File: config.mk
export PLATFORM = ihp-sg13g2
export DESIGN_NAME = psum_accum_layer3
export DESIGN_NICKNAME = d
export VERILOG_FILES = /design/src/rtl/psum_accum_layer3.sv
export SDC_FILE = /design/constraint.sdc
export NUM_CORES = 2
export LEC_CHECK = 0
export ABC_AREA = 1
export ABC_CLOCK_PERIOD_IN_PS = 4100
export BUFFER_PORTS_ARGS = -buffer_cell sg13g2_buf_2
export CAP_MARGIN = 20
export CORE_AREA = 20 20 502 505
export DETAILED_ROUTE_END_ITERATION = 12
export DIE_AREA = 0 0 522 525
export GPL_ROUTABILITY_DRIVEN = 0
export PLACE_DENSITY_LB_ADDON = 0.2
export SLEW_MARGIN = 20
export SYNTH_ARGS = -nofsm -noshare
export SYNTH_HDL_FRONTEND = slang
export SYNTH_SLANG_ARGS = --single-unit
File: constraint.sdc
create_clock -name clk -period 4.1 [get_ports clk]
set_input_delay 1.23 -clock clk [delete_from_list [all_inputs] [get_ports clk]]
set_output_delay 1.23 -clock clk [all_outputs]
set_load 0.005 [all_outputs]
File: src/rtl/psum_accum_layer3.sv
// Four-phase partial-sum accumulator sequencing a CIM macro array and summing 64 channels across macros.
// Optional build macro PSUM_SAT_EN: accumulators saturate instead of wrapping.
module psum_accum_layer3 #(
   parameter int unsigned MACRO_NUM = 4,
   parameter int unsigned ADC_CYC   = 2,
   parameter int unsigned ACC_W     = 8
) (
   input  logic                         clk,
   input  logic                         rst_n,
   input  logic                         start,
   output logic                         busy,
   output logic                         enable,
   output logic                         adc,
   output logic [1:0]                   chs_ps,
   input  logic [64*MACRO_NUM*4-1:0]    macro_dout,
   output logic                         out_valid,
   input  logic                         out_ready,
   output logic [64*ACC_W-1:0]          psum_out
);

   localparam int unsigned CH    = 64;
   localparam int unsigned DW    = 4;
   localparam int unsigned EXT_W = ACC_W + 2;
   localparam int unsigned CNT_W = 4;

   typedef enum logic [2:0] {IDLE, PRE, CONV, SAMP, DONE} state_t;

   state_t             state_q, state_d;
   logic [1:0]         phase_q, phase_d;
   logic [CNT_W-1:0]   cnt_q, cnt_d;
   logic [1:0]         chs_ps_q, chs_ps_d;
   logic               busy_q, busy_d;
   logic               enable_q, enable_d;
   logic               adc_q, adc_d;
   logic               out_valid_q, out_valid_d;
   logic               acc_clr, acc_add;

   logic [ACC_W-1:0]   acc_q [CH];
   logic [ACC_W-1:0]   acc_d [CH];
   logic [EXT_W-1:0]   chan_sum [CH];

   // Per-channel sum of all macro outputs for the current phase
   always_comb begin
      for (int l = 0; l < int'(CH); l++) begin
         chan_sum[l] = '0;
         for (int k = 0; k < int'(MACRO_NUM); k++) begin
            chan_sum[l] = chan_sum[l] + EXT_W'(macro_dout[(k*int'(CH)+l)*int'(DW) +: DW]);
         end
      end
   end

`ifdef PSUM_SAT_EN
   localparam logic [EXT_W-1:0] ACC_MAX = EXT_W'({ACC_W{1'b1}});
   logic [EXT_W-1:0]   acc_ext [CH];

   // Accumulator update, clamped at full scale
   always_comb begin
      for (int l = 0; l < int'(CH); l++) begin
         acc_ext[l] = EXT_W'(acc_q[l]) + chan_sum[l];
         acc_d[l]   = acc_q[l];
         if (acc_clr) begin
            acc_d[l] = '0;
         end else if (acc_add) begin
            acc_d[l] = (acc_ext[l] > ACC_MAX) ? ACC_W'(ACC_MAX) : ACC_W'(acc_ext[l]);
         end
      end
   end
`else
   // Accumulator update, wrapping modulo 2^ACC_W
   always_comb begin
      for (int l = 0; l < int'(CH); l++) begin
         acc_d[l] = acc_q[l];
         if (acc_clr) begin
            acc_d[l] = '0;
         end else if (acc_add) begin
            acc_d[l] = ACC_W'(EXT_W'(acc_q[l]) + chan_sum[l]);
         end
      end
   end
`endif

   // Next-state logic; outputs are registered from the next state so they align with it
   always_comb begin
      state_d  = state_q;
      phase_d  = phase_q;
      cnt_d    = cnt_q;
      chs_ps_d = chs_ps_q;
      acc_clr  = 1'b0;
      acc_add  = 1'b0;
      case (state_q)
         IDLE: begin
            if (start) begin
               state_d  = PRE;
               phase_d  = 2'd0;
               chs_ps_d = 2'd0;
               acc_clr  = 1'b1;
            end
         end
         PRE: begin
            state_d = CONV;
            cnt_d   = '0;
         end
         CONV: begin
            if (cnt_q == CNT_W'(ADC_CYC - 1)) begin
               state_d = SAMP;
            end else begin
               cnt_d = cnt_q + CNT_W'(1);
            end
         end
         SAMP: begin
            acc_add = 1'b1;
            if (phase_q == 2'd3) begin
               state_d = DONE;
            end else begin
               state_d  = PRE;
               phase_d  = phase_q + 2'd1;
               chs_ps_d = phase_q + 2'd1;
            end
         end
         DONE: begin
            if (out_ready) begin
               state_d = IDLE;
            end
         end
         default: state_d = IDLE;
      endcase
      busy_d      = (state_d != IDLE);
      enable_d    = (state_d == PRE) || (state_d == CONV) || (state_d == SAMP);
      adc_d       = (state_d == CONV);
      out_valid_d = (state_d == DONE);
   end

   always_ff @(posedge clk or negedge rst_n) begin
      if (!rst_n) begin
         state_q     <= IDLE;
         phase_q     <= 2'd0;
         cnt_q       <= '0;
         chs_ps_q    <= 2'd0;
         busy_q      <= 1'b0;
         enable_q    <= 1'b0;
         adc_q       <= 1'b0;
         out_valid_q <= 1'b0;
      end else begin
         state_q     <= state_d;
         phase_q     <= phase_d;
         cnt_q       <= cnt_d;
         chs_ps_q    <= chs_ps_d;
         busy_q      <= busy_d;
         enable_q    <= enable_d;
         adc_q       <= adc_d;
         out_valid_q <= out_valid_d;
      end
   end

   always_ff @(posedge clk or negedge rst_n) begin
      if (!rst_n) begin
         for (int l = 0; l < int'(CH); l++) acc_q[l] <= '0;
      end else begin
         for (int l = 0; l < int'(CH); l++) acc_q[l] <= acc_d[l];
      end
   end

   assign busy      = busy_q;
   assign enable    = enable_q;
   assign adc       = adc_q;
   assign chs_ps    = chs_ps_q;
   assign out_valid = out_valid_q;

   for (genvar g = 0; g < int'(CH); g++) begin : g_out
      assign psum_out[g*ACC_W +: ACC_W] = acc_q[g];
   end

endmodule
==> metrics <==
Root Buffer buf_16; Mapped Avg Cell Area roughly 11 sq um; mapped cell area about 110000 sq um; cts hold-fix bufs 0; cells along the critical path buf_2, nand2_1, nand3_1, nand2_1, xnor2_1, xnor2_1, xor2_1, xnor2_1, xnor2_1, nand2_2, nand2_2, nand2_2, nand2_2, nand2_1, nand2_2, nand2_1, nand2_2, nand2_1, nand2b_1, nor2b_1; largest net degree at the start of global routing 17; Crit. End Element flip-flop; synth warn 1; crit path kind in -> reg; compound-gate portion of the synthesized area 0.1302; setup bufs post-CTS 0; fraction of layout cells with a size suffix above 1 0.1994; Reg2Reg Depth 12; WP data arrival 3300 ps; total wire length ~330000 um; hpwl dp ~290000 um; Die Footprint between 200000 and 300000 sq um; vias in the first global route about 64000; total power 34.31 mW; insertion delay to the later sink of the worst-skew pair around 360 ps; Worst R2R End psum_out[155]; mux contribution to synthesized area 0; Worst Tran Pin Value roughly 630 ps; R2R Path Start state_q[0]; TritonRoute pass-1 iters 7; Unique masters post-synth 29; prevailing post-synth register cell dfrbpq_1; Pleak 7051 nW; fin nets 12930; max-fanout violation count 1; Worst VDD drop 0.02281 V; GR Overflow Total 0; worst min path class reg -> reg; final hold viol count 0; gr usage total 0.1467; worst reg2reg setup slack around 1300 ps; Final Max Slew Viols 0; Syn Nets roughly 11000; initial antenna violation count 6; Hold Slack around 300 ps; hold endpoint psum_out[368]; Die Ht between 500 and 600 um; TNS Setup 0 ps; Seq/Total Area, Yosys 0.2291; initial core utilization 0.4848; Rows between 100 and 150; IO Port Bufs 1545; first-pass GRT wire length around 460000 um; critical path's most frequent cell nand2_2; core area roughly 230000 sq um; Vias/cell ~5.7; synthesized instance count about 10000; Simple-Gate Fraction of Synth Area 0.3900; TritonCTS buffer count between 80 and 90; CTS tree built; Detailed Route Iter0 Violations between 3000 and 4000; Area Overhead vs Synth 15.10%; Gates resized, CTS repair 0; Period minus WS final between 3000 and 4000 ps; part of the cycle the worst path needs 0.7499; RSZ-0062 raised after global routing no; CP Max Fanout 3; Crit path largest cell delay approximately 310 ps; Slew headroom 0.7505; post-route ant nets 0; Avg WL per Cell around 27 um; well-tap cell count 0; flops & latches, synth around 520; CP Launch Type input pin; largest family of logic cells by synthesized area simple AND/OR/NAND/NOR gates; Place WS ~630 ps; hold path cells 2; status finished with violations; setup slack after layout just over 1000 ps; violations in the final reports max-fanout violations; slowest CP cell nand3_1; Setup Viol. Count Final 0; Hold Path Origin psum_out[368]; fmax ~0.33 GHz; antenna fix cells 0; CTS clk-pin slew, worst paths approximately 30 ps; H-tree depth 4; DRC viols 0; Worst Skew 9.980 ps; CP required 4330 ps; max-cap viol count 0; clock sinks roughly 520; Max Root-Sink Buffers 3; I/O pins 1546; vias 67580; Pwr Density between 200 and 300 nW/um^2; Die Wd around 520 um; XOR/XNOR Fraction of Synth Area 0.1408
-- worst max path at each step --
stage                               start       endpoint  slack [ps]
after floorplan           macro_dout[258]    psum_out[7]        1280
after global placement    macro_dout[490]  psum_out[471]         670
after detailed placement  macro_dout[490]  psum_out[471]         630
after CTS                 macro_dout[490]  psum_out[471]        1070
after global routing      macro_dout[490]  psum_out[471]         890
final                     macro_dout[490]  psum_out[471]        1030
-- where the power goes --
| group | total [mW] | internal, mW | switching [mW] |
|---|---|---|---|
| clock network | 5.21 | 3.44 | 1.77 |
| logic | 17.8 | 6.59 | 11.2 |
| registers | 11.3 | 10.0 | 1.24 |
| total | 34.3 | 20.0 | 14.3 |
-- cell type report --
cell class / count / area, sq um
clock inverters: 1 / 10.89
inverters: 1612 / 8774
fillers: 13800 / 102100
clock buffers: 97 / 4400
flip-flops and latches: 524 / 25670
multi-input cells: 7864 / 74070
repair buffers: 1815 / 16050
-- cell usage in the layout, fill, tap and decap left out, types with 260 or more instances in the layout --
cell type,netlist,routed
dfrbpq_1,524,524
inv_1,1612,1612
o21ai_1,676,676
nand2_1,2375,2375
nor2_1,503,503
nand2_2,646,646
nand2b_1,398,398
nand3_1,920,920
xor2_1,260,260
buf_2,152,1555
a21oi_1,823,823
xnor2_1,827,827
-- layer usage --
layer	GRT usage	routed length, um	vias up
Metal1	-	-	35640
Metal5	0.0004176	972	-
Metal3	0.2601	157100	1883
Metal2	0.3256	152700	29990
Metal4	0.006420	14770	66
-- Yosys cell counts, types with 3 or more instances --
library cell	number	area, sq um
inv_1	1612	8774
buf_1	231	1677
or2_1	4	36.29
xnor2_1	827	12000
buf_4	10	145.2
o21ai_1	676	6133
a21o_1	3	38.10
nand3b_1	122	1549
buf_16	7	317.5
nand2b_1	398	3611
a21oi_1	823	7466
nor2_1	503	3651
nor3_1	64	580.6
xor2_1	260	3774
nand2b_2	8	116.1
nor2b_1	128	1161
and2_1	38	344.7
dfrbpq_1	524	25670
a21oi_2	64	929.0
nand2_2	646	7033
buf_2	152	1379
nand2_1	2375	17240
nand3_1	920	8346
-- registers in the layout, indices dropped and copies added, names as in the netlist --
name	flops
state_q	2
enable	1
cnt_q	4
busy	1
adc	1
psum_out	512
out_valid	1
chs_ps	2
-- cells by family (layout without fill, tap and decap cells) --
kind of cell,count (synthesis),in the layout
XOR/XNOR,1087,1087
flip-flops,524,524
AND/OR/NAND/NOR,5209,5209
buffers and inverters,2013,3525
AO/OA/AOI/OAI,1568,1568
-- worst max-delay path: cells and delay by family --
family | cells | cell delay, ps
AND/OR/NAND/NOR | 14 | 1130
buffers and inverters | 1 | 70
XOR/XNOR | 5 | 870
-- stage by stage --
step           instance area, sq um  instances    util
6_report                     129000      11910  0.5580
5_1_grt                      129000      11910  0.5580
4_1_cts                      129000      11910  0.5580
3_5_place_dp                 124600      11820  0.5390
3_3_place_gp                 124600      11820  0.5390
2_1_floorplan                112100      10400       -
Power figures use the tool's default switching activity.
